--- config.mk ---
export PLATFORM = ihp-sg13g2
export DESIGN_NAME = subtractor_64bit_seq
export DESIGN_NICKNAME = d
export VERILOG_FILES = /design/src/rtl/subtractor_64bit_seq.sv
export SDC_FILE = /design/constraint.sdc
export NUM_CORES = 1
export LEC_CHECK = 0
export BUFFER_PORTS_ARGS = -buffer_cell sg13g2_buf_4
export CORE_MARGIN = 20
export CORE_UTILIZATION = 56
export DETAILED_ROUTE_END_ITERATION = 8
export PLACE_DENSITY = 0.89
export SKIP_LAST_GASP = 1
export SYNTH_ARGS = -nofsm -noshare
export SYNTH_HDL_FRONTEND = slang
export SYNTH_SLANG_ARGS = --single-unit
--- constraint.sdc ---
create_clock -name clk -period 3.3 [get_ports clk]
set_clock_uncertainty 0.2 [all_clocks]
set_input_delay 0.33 -clock clk [delete_from_list [all_inputs] [get_ports clk]]
set_output_delay 0.33 -clock clk [all_outputs]
set_load 0.05 [all_outputs]
--- src/rtl/subtractor_64bit_seq.sv ---
// Multi-cycle 64-bit subtractor: Diff = A - B - Bin, one CHUNK-bit slice per clock,
// least-significant slice first, with the borrow carried in a register between slices.
module subtractor_64bit_seq #(
  parameter int CHUNK = 16
) (
  input  logic        clk,
  input  logic        rst,
  input  logic        start,
  input  logic [63:0] A,
  input  logic [63:0] B,
  input  logic        Bin,
  output logic        busy,
  output logic        done,
  output logic [63:0] Diff,
  output logic        Bout,
  output logic        V
);

  localparam int DATA_W = 64;
  localparam int NSLICE = DATA_W / CHUNK;
  localparam int CW     = (NSLICE > 1) ? $clog2(NSLICE) : 1;

  typedef enum logic {IDLE, RUN} state_t;

  state_t              state;
  logic [CW-1:0]       cnt;
  logic                brw;
  logic [DATA_W-1:0]   a_l;
  logic [DATA_W-1:0]   b_l;
  logic [CHUNK-1:0]    a_sl;
  logic [CHUNK-1:0]    b_sl;
  logic [CHUNK:0]      sl_res;
  logic                last;

  // Top bit of the (CHUNK+1)-bit difference is the slice borrow-out.
  function automatic logic [CHUNK:0] sub_slice(input logic [CHUNK-1:0] a,
                                               input logic [CHUNK-1:0] b,
                                               input logic             bi);
    return {1'b0, a} - {1'b0, b} - {{CHUNK{1'b0}}, bi};
  endfunction

  assign a_sl   = a_l[cnt*CHUNK +: CHUNK];
  assign b_sl   = b_l[cnt*CHUNK +: CHUNK];
  assign sl_res = sub_slice(a_sl, b_sl, brw);
  assign last   = (cnt == CW'(NSLICE - 1));

  always_ff @(posedge clk) begin
    if (rst) begin
      state <= IDLE;
      cnt   <= '0;
      brw   <= 1'b0;
      busy  <= 1'b0;
      done  <= 1'b0;
      Diff  <= '0;
      Bout  <= 1'b0;
      V     <= 1'b0;
    end else begin
      done <= 1'b0;
      case (state)
        IDLE: begin
          if (start) begin
            a_l   <= A;
            b_l   <= B;
            brw   <= Bin;
            cnt   <= '0;
            busy  <= 1'b1;
            state <= RUN;
          end
        end
        RUN: begin
          Diff[cnt*CHUNK +: CHUNK] <= sl_res[CHUNK-1:0];
          brw <= sl_res[CHUNK];
          cnt <= cnt + 1'b1;
          // The last slice holds bit 63, so its MSB is the final sign of Diff.
          if (last) begin
            state <= IDLE;
            busy  <= 1'b0;
            done  <= 1'b1;
            Bout  <= sl_res[CHUNK];
            V     <= (a_l[DATA_W-1] ^ b_l[DATA_W-1]) & (sl_res[CHUNK-1] ^ a_l[DATA_W-1]);
          end
        end
        default: state <= IDLE;
      endcase
    end
  end

endmodule

==> metrics.txt, run 1 <==
first-pass GRT wire length roughly 70 mm; WP data arrival 3.14 ns; minimum clock period about 3.1 ns; sequential share of power 0.504; largest net degree at the start of global routing 17; Worst R2R End Diff[15]; Total Power 0.00772 W; Clk network pwr share 0.295; Combinational Power Share 0.201; synthesized area per cell 22.1 um^2; I/O Buffers 199; initial antenna violation count 0; # H-tree levels 5; Cell Pwr Density 308 mW/mm^2; Max FO, Critical Path 8; Core Area just under 0.03 mm^2; num rows 45; Chip Height 215 um; post-synthesis sequential area ratio 0.572; worst-skew pair later-pin latency 0.38 ns; Mapped Area 0.0171 mm^2; outcome complete, but fails checks; Root Driver buf_8; Synth-to-Final Area Change 46.4%; mean routed wirelength per cell 35.6 um; Unique masters post-synth 32; Die Wd 215 um; max_slew headroom 0.822; Switching Fraction 0.242; CP startpoint cnt[0]; final wirelength 48.8 mm; RSZ-0062 raised after global routing no; clock slew at reported path FFs 0.03 ns; Initial Utilization 0.577; Final #Nets about 1500; Required @ worst endpoint 3.35 ns; post-route non-filler standard cell count 1370; Antenna Nets Post-Route 0; Critical R2R Launch cnt[0]; R2R depth 13; crit path launch type flip-flop; clk sinks 200; n_diodes 0; Yosys reg bits 200; drt drc 0; Final Setup Violations 0; I/O pin total 200; GR Util All Layers 0.141; Placed Cells 1183; WS Path Type flip-flop to flip-flop; drt via density 6.11; tap cells 0; Pint around 0.0059 W; CTS buffer count 49; failing checks max-fanout violations; GRT overflow 0; peak supply drop approximately 6.3 mV; CTS tree built; crit path capture type flip-flop; drt first pass iters 7; Mapped Cells 776; final slew viol count 0; max-fanout violation count 1; Worst Hold Path Cells 4; fin crit share 0.937; max-cap violations 0; ratio of cells with drive above 1 in the final layout 0.190; Setup crit end Diff[15]; Metal4 WL 4.09 mm; Max Clock Freq 324 MHz; vias in the first global route 8432; Worst R2R Setup Slack 0.21 ns; Pleak 559 nW; Metal2 wire length 25.1 mm; main flop type after synthesis dfrbpq_1; Setup TNS Final 0 ns; class of the tightest hold or removal check primary input to flip-flop; Metal3 routed WL 19.5 mm; commonest cells after routing, fill and taps aside dfrbpq_1 (200), tiehi (200), buf_4 (200); final hold violations 0; Synth Warn # 1; Fin Hold WS 0.0683 ns; vias after detailed routing 8375; P_sw 0.00187 W; Starting DRT DRC Count 620; hpwl dp roughly 29 mm; Die ar. 0.0462 mm^2; Tightest Pin Transition 0.447 ns; clk buf depth 3; GPL Wtd Cong 0.570
==> Yosys cell counts (2+ instances only) <==
cell type | instances | area [um^2]
mux4_1 | 32 | 1220
buf_2 | 3 | 27.2
mux2_1 | 131 | 2380
a22oi_1 | 13 | 141
buf_8 | 2 | 47.2
buf_1 | 39 | 283
nand2b_1 | 20 | 181
nand2_1 | 58 | 421
nor2b_2 | 2 | 25.4
nor2_1 | 57 | 414
or2_1 | 4 | 36.3
xor2_1 | 7 | 102
nand4_1 | 2 | 21.8
xnor2_1 | 19 | 276
nand3_1 | 14 | 127
buf_16 | 2 | 90.7
a21oi_1 | 38 | 345
a21o_1 | 2 | 25.4
o21ai_1 | 51 | 463
nor3_1 | 11 | 99.8
inv_1 | 20 | 109
and2_1 | 14 | 127
nor2b_1 | 19 | 172
dfrbpq_1 | 200 | 9800
a21oi_2 | 5 | 72.6
nor4_1 | 5 | 54.4
==> state kept, by name, summed over array words and instances, names as in the netlist <==
name / flops
Diff: 64
V: 1
b_l: 64
done: 1
cnt: 2
state: 1
busy: 1
Bout: 1
brw: 1
a_l: 64
==> what timing repair did <==
item | 4_1_cts | 5_1_grt
endpoints found under the hold margin | 132 | 0
setup buffers | 0 | 0
hold buffers | 130 | 0
setup endpoints to repair | 0 | 4
gates resized for setup | 0 | 1
==> worst max-delay path: stages (launching register included) <==
cell and delay [ns]:
dfrbpq_1 0.38, buf_4 0.26, buf_1 0.20, mux4_1 0.37
nand2b_1 0.10, nor3_1 0.06, nor4_2 0.21, a21oi_2 0.07
o21ai_1 0.15, a22oi_1 0.23, a221oi_1 0.32, xnor2_1 0.23
nand2_1 0.10, a21oi_2 0.07
==> metrics by stage <==
step                      cell area, um^2  setup slack [ns]   util
final                               25100             0.209  0.845
after global routing                25100            0.0131  0.845
after CTS                           25100             0.242  0.845
after detailed placement            21400             0.259  0.721
after floorplan                     18600              1.01      -
after global placement              21400             0.394  0.721
==> power groups by stage <==
| stage | sequential, W | clock [W] | combinational [W] |
|---|---|---|---|
| floorplan | 0.00390 | 0 | 0.000879 |
| global placement | 0.00388 | 0 | 0.00130 |
| detailed placement | 0.00388 | 0 | 0.00135 |
| CTS | 0.00386 | 0.00220 | 0.00146 |
| global route | 0.00392 | 0.00236 | 0.00164 |
| finish | 0.00390 | 0.00228 | 0.00155 |
==> how the worst min path moves through the flow <==
stage,slack [ns],to,start
after floorplan,0.1,a_l[16],a_l[16]
after global placement,0.08,Diff[50],Diff[50]
after detailed placement,0.08,Diff[9],Diff[9]
after global routing,0.07,brw,Bin
final,0.07,brw,Bin
after CTS,0.05,brw,Bin
==> layer usage <==
| metal | up-vias | share of wire | track usage |
|---|---|---|---|
| Metal5 | - | 0.0014 | 0 |
| Metal3 | 447 | 0.40 | 0.195 |
| Metal4 | 12 | 0.084 | 0.0224 |
| Metal2 | 4017 | 0.51 | 0.367 |
| Metal1 | 3899 | - | - |
==> logic make-up after synthesis <==
kind of cell | Yosys count | synth area share
and+or+nand+nor | 209 | 0.101
DFF | 200 | 0.572
muxes | 163 | 0.210
AOI/OAI and AO/OA | 110 | 0.0619
buffers and inverters | 67 | 0.0333
xor gates and xnor gates | 26 | 0.0220
other | 1 | 0.000423
==> final cells by class <==
class | count | area [um^2]
flip-flops and latches | 200 | 9800
multi-input cells | 508 | 6770
repair buffers | 385 | 5430
fillers | 861 | 4620
clock buffers | 49 | 1500
tie cells | 200 | 1450
inverters | 20 | 109
clock inverters | 8 | 43.5
Note: power is estimated with default switching activity, not from simulation.
==> run 2, diff against run 1 <==
Settings changed: CORE_UTILIZATION 56 to 52, PLACE_DENSITY 0.89 to 0.78.
==> run 2 against run 1 <==
  * The flow still finishes with violations (max-fanout violations)
  * Non-clock buffer count down 2
  * Cell area about the same
  * Count of clock-buffer cells in the layout unchanged
  * Wire length down 16%
  * Via count down 9.1%
==> metrics.txt, run 2 (synthesis gave the netlist of run 1 again) <==
mean routed wirelength per cell ~30 um; max-cap violations 0; crit path capture type flip-flop; peak supply drop around 3.8 mV; vias after detailed routing 7613; n_diodes 0; Required @ worst endpoint 3.35 ns; Filler cells 1136; Pleak 693 nW; Tightest Pin Transition 0.406 ns; FF+latch area 0.00980 mm^2; CTS buffer count 49; drt first pass iters 5; vias in the first global route 8113; largest net degree at the start of global routing 17; final wirelength 41.1 mm; Initial Utilization 0.533; Top Registers Diff x64, a_l x64, b_l x64; hpwl dp 28.1 mm; tap cells 0; Starting DRT DRC Count about 340; Die ar. 0.0491 mm^2; sequential share of power 0.513; Pint 0.00585 W; P_sw 0.00168 W; max-fanout violation count 1; RSZ-0062 raised after global routing no; final hold violations 0; initial antenna violation count 0; Cell Pwr Density 300 mW/mm^2; final slew viol count 0; clk buf depth 3; I/O Buffers slightly below 200; Post-CTS Hold Fix Bufs 130; Final #Nets about 1500; worst-skew pair later-pin latency 0.38 ns; number of gates resized after CTS 0; drt drc 0; Core Area 0.0321 mm^2; fin crit share 0.904; Setup TNS Final 0 ns; crit path launch type flip-flop; first-pass GRT wire length 61.3 mm; GR Util All Layers 0.112; Switching Fraction 0.224; Synth-to-Final Area Change 46.3%; # H-tree levels 5; Max FO, Critical Path 8; CTS tree built; commonest cells after routing, fill and taps aside dfrbpq_1 (200), tiehi (200), buf_4 (199); num rows 47; max_slew headroom 0.838; drt via density about 5.6; Chip Height 222 um; clock slew at reported path FFs about 0.030 ns; Post-CTS Setup Inserts 0; Max Clock Freq ~340 MHz; Fin Hold WS 0.0855 ns; clk sinks 200; Final Setup Violations 0; outcome complete, but fails checks; WP data arrival 3.03 ns; GRT overflow 0; minimum clock period 2.98 ns; GPL Wtd Cong 0.562; ratio of cells with drive above 1 in the final layout 0.190; Root Driver buf_8; Die Wd 222 um; Clk network pwr share 0.293; WS Path Type flip-flop to flip-flop; Combinational Power Share 0.194; I/O pin total 200; footprint of the multi-input gates between 0.006 and 0.007 mm^2; class of the tightest hold or removal check flip-flop to flip-flop; failing checks max-fanout violations; Antenna Nets Post-Route 0
## run 2: area by class of cell
cell class | count | share of cell area
Tie cell | 200 | 0.0579
Inverter | 20 | 0.00434
Timing Repair Buffer | 383 | 0.216
Sequential cell | 200 | 0.391
Clock buffer | 49 | 0.0600
Multi-Input combinational cell | 508 | 0.270
Clock inverter | 8 | 0.00174
## run 2: stage by stage
step,instance area [um^2],power [W],util,cells,setup slack [ns]
2_1_floorplan,18600,0.00478,-,975,1.01
3_3_place_gp,21400,0.00519,0.666,1181,0.433
3_5_place_dp,21400,0.00522,0.666,1181,0.328
4_1_cts,25100,0.00749,0.780,1368,0.331
5_1_grt,25100,0.00781,0.780,1368,0.0726
6_report,25100,0.00753,0.780,1368,0.316
## run 2: critical path, cell delays in order (launching register included)
cell and delay [ns]:
dfrbpq_1 0.39, buf_1 0.33, buf_2 0.29, mux4_1 0.29
nor2b_1 0.09, nand2b_1 0.14, nor4_1 0.18, a22oi_1 0.20
a221oi_1 0.32, xnor2_1 0.25, nand2_1 0.11, a21oi_2 0.07
## run 2: layer usage
layer	global-route usage	routed length (um)	share of wire
Metal2	0.277	21200	0.52
Metal5	0	48	0.0012
Metal4	0.00606	1490	0.036
Metal3	0.177	18400	0.45
## run 2: path summary, 6_finish.rpt
check / start / end / slack [ns] / cells after the start
max: cnt[0] / Diff[31] / 0.32 / 11
min: Diff[58] / Diff[58] / 0.09 / 2
max reg2reg: cnt[0] / Diff[31] / 0.32 / 11
min reg2reg: Diff[58] / Diff[58] / 0.09 / 2
## run 2: power groups by stage
stage,registers [W],logic [W],clock network [W]
global placement,0.00388,0.00131,0
detailed placement,0.00388,0.00134,0
CTS,0.00386,0.00144,0.00220
global route,0.00389,0.00159,0.00232
finish,0.00387,0.00146,0.00221
floorplan,0.00390,0.000879,0
==> run 3, diff against run 2 <==
--- a/config.mk
+++ b/config.mk
@@ -7,3 +7,2 @@
 export LEC_CHECK = 0
-export BUFFER_PORTS_ARGS = -buffer_cell sg13g2_buf_4
 export CORE_MARGIN = 20
@@ -11,3 +10,4 @@
 export DETAILED_ROUTE_END_ITERATION = 8
-export PLACE_DENSITY = 0.78
+export DONT_BUFFER_PORTS = 1
+export PLACE_DENSITY = 0.7
 export SKIP_LAST_GASP = 1
==> constraint.sdc (replaced) <==
create_clock -name clk -period 3.3 [get_ports clk]
set_clock_uncertainty 0.2 [all_clocks]
set_input_delay 0.165 -clock clk [delete_from_list [all_inputs] [get_ports clk]]
set_output_delay 0.165 -clock clk [all_outputs]
set_load 0.05 [all_outputs]
==> run 3 against run 2 <==
  * The flow still finishes with violations (max-fanout violations)
  * Critical path depth rose by 1
  * Combinational power shrank 16%
  * Count of clock-buffer cells in the layout is the same
  * Largest cell class unchanged
  * Sequential share of layout area is 5.0 points higher
  * Critical endpoint is now Diff[47]
  * Global-route usage down 1.7 points
  * Register-to-register slack better by 0.04 ns
==> metrics.txt, run 3 (synthesis gave the netlist of run 1 again) <==
tap cells 0; # H-tree levels 5; vias in the first global route 7038; initial antenna violation count 0; Worst R2R Setup Slack 0.36 ns; clk sinks 200; Post-CTS Hold Fix Bufs 131; Setup TNS Final 0 ns; CTS buffer count 49; Metal2 usage 0.225; commonest cells after routing, fill and taps aside dfrbpq_1 (200), tiehi (200), mux2_1 (131), dlygate4sd3_1 (131), nand2_1 (58); final hold violations 0; Tightest Pin Transition just under 0.5 ns; minimum clock period 2.94 ns; Cell Pwr Density 331 mW/mm^2; largest net degree at the start of global routing 32; Core Area 0.0321 mm^2; hpwl dp 25.9 mm; Final Setup Violations 0; Metal3 GRT Util 0.163; R2R depth 12; crit path launch type flip-flop; clk buf depth 3; Die ar. 0.0491 mm^2; Chip Height 222 um; Metal4 Usage GRT 0.000633; num rows 47; most used cell, CP a21oi_2; Required @ worst endpoint 3.34 ns; RSZ-0062 raised after global routing no; first-pass GRT wire length 52.5 mm; WP data arrival 2.98 ns; drt via density about 5.6; number of gates resized after CTS 0; largest stage delay on the critical path about 0.37 ns; max-cap violations 0; class of the tightest hold or removal check primary input to flip-flop; fin crit share 0.891; failing checks max-fanout violations; Clk network pwr share 0.297; CP startpoint cnt[0]; GRT overflow 0; Fin Hold WS 0.0821 ns; GPL Wtd Cong 0.550; sequential share of power 0.536; Critical R2R Launch cnt[0]; Worst R2R End Diff[47]; Cell Chain, Critical Path buf_1 > mux4_1 > nand2b_1 > nand4_1 > a21oi_2 > a21oi_2 > o21ai_1 > a22oi_1 > a221oi_1 > xnor2_1 > nand2_1 > a21oi_2; P_sw 0.00163 W; Pint 0.00573 W; Max Clock Freq 340 MHz; worst-skew pair later-pin latency 0.38 ns; mean routed wirelength per cell 30.0 um; Area after DPL 0.0185 mm^2; drt first pass iters 4; worst setup margin 0.361 ns; Post-CTS Setup Inserts 0; Synth-to-Final Area Change 29.6%; Initial Utilization 0.533; Worst path slowest cell a221oi_1; Die Wd 222 um; final wirelength ~35 mm; Switching Fraction 0.221; I/O Buffers 0; Root Driver buf_8; clock slew at reported path FFs about 0.030 ns; Antenna Nets Post-Route 0; GR peak layer Metal2; n_diodes 0; fin area 0.0222 mm^2; CTS tree built; Combinational Power Share 0.167; pre-CTS WS 0.383 ns; vias after detailed routing ~6600; ratio of cells with drive above 1 in the final layout 0.0529; final slew viol count 0; Starting DRT DRC Count roughly 310; Top Registers Diff x64, a_l x64, b_l x64; max-fanout violation count 1; max_slew headroom 0.804; Max FO, Critical Path 8; drt drc 0; Final #Nets 1297; outcome complete, but fails checks; I/O pin total 200; GR Util All Layers 0.0955; Pleak between 800 and 900 nW; Setup crit end Diff[47]; crit path capture type flip-flop; peak supply drop approximately 6.7 mV; WS Path Type flip-flop to flip-flop; Filler cells 1353; Hold Crit Start A[4]
-- run 3: cell count changes in the layout (fill, tap and decap cells not counted) --
cell           before  now
buf_2               3    4
dlygate4sd3_1     130  131
buf_4             199    0
-- run 3: layout make-up --
class                      instances  area (um^2)  area share
tie                              200         1450      0.0653
clock inverter                     8         43.5     0.00196
inverter                          20          109     0.00490
clock buffer                      49         1500      0.0677
multi-input combinational        508         6770       0.305
sequential                       200         9800       0.441
timing repair buffer             186         2550       0.115
-- run 3: metal layers --
metal | part of all wire | vias up | wire length (um)
Metal2 | 0.51 | 2988 | 18000
Metal5 | 0.000057 | - | 2
Metal3 | 0.47 | 79 | 16600
Metal4 | 0.014 | 2 | 486
Metal1 | - | 3500 | -
-- run 3: through the flow --
step	instances	util	total power [W]
after floorplan	975	-	0.00478
after global placement	978	0.575	0.00506
after detailed placement	978	0.575	0.00508
after CTS	1166	0.690	0.00737
after global routing	1171	0.691	0.00765
final	1171	0.691	0.00736
-- run 3: power groups by stage --
stage | combinational, W | sequential, W | clock [W]
finish | 0.00123 | 0.00394 | 0.00219
global route | 0.00136 | 0.00397 | 0.00231
floorplan | 0.000879 | 0.00390 | 0
CTS | 0.00123 | 0.00394 | 0.00220
detailed placement | 0.00111 | 0.00397 | 0
global placement | 0.00109 | 0.00397 | 0
-- run 3: worst min path at each step --
stage                     endpoint  depth (start not counted)
final                       a_l[4]                          2
after global routing        b_l[9]                          2
after CTS                   b_l[4]                          2
after detailed placement  Diff[16]                          1
after global placement    Diff[16]                          1
after floorplan             a_l[0]                          1
-- run 3: worst max-delay path, delay by kind of cell, from the launching register on --
family	cells	cell delay [ns]
compound gates	6	1.05
simple gates	3	0.36
buf+inv	1	0.34
mux	1	0.34
flops	1	0.27
xor+xnor	1	0.25
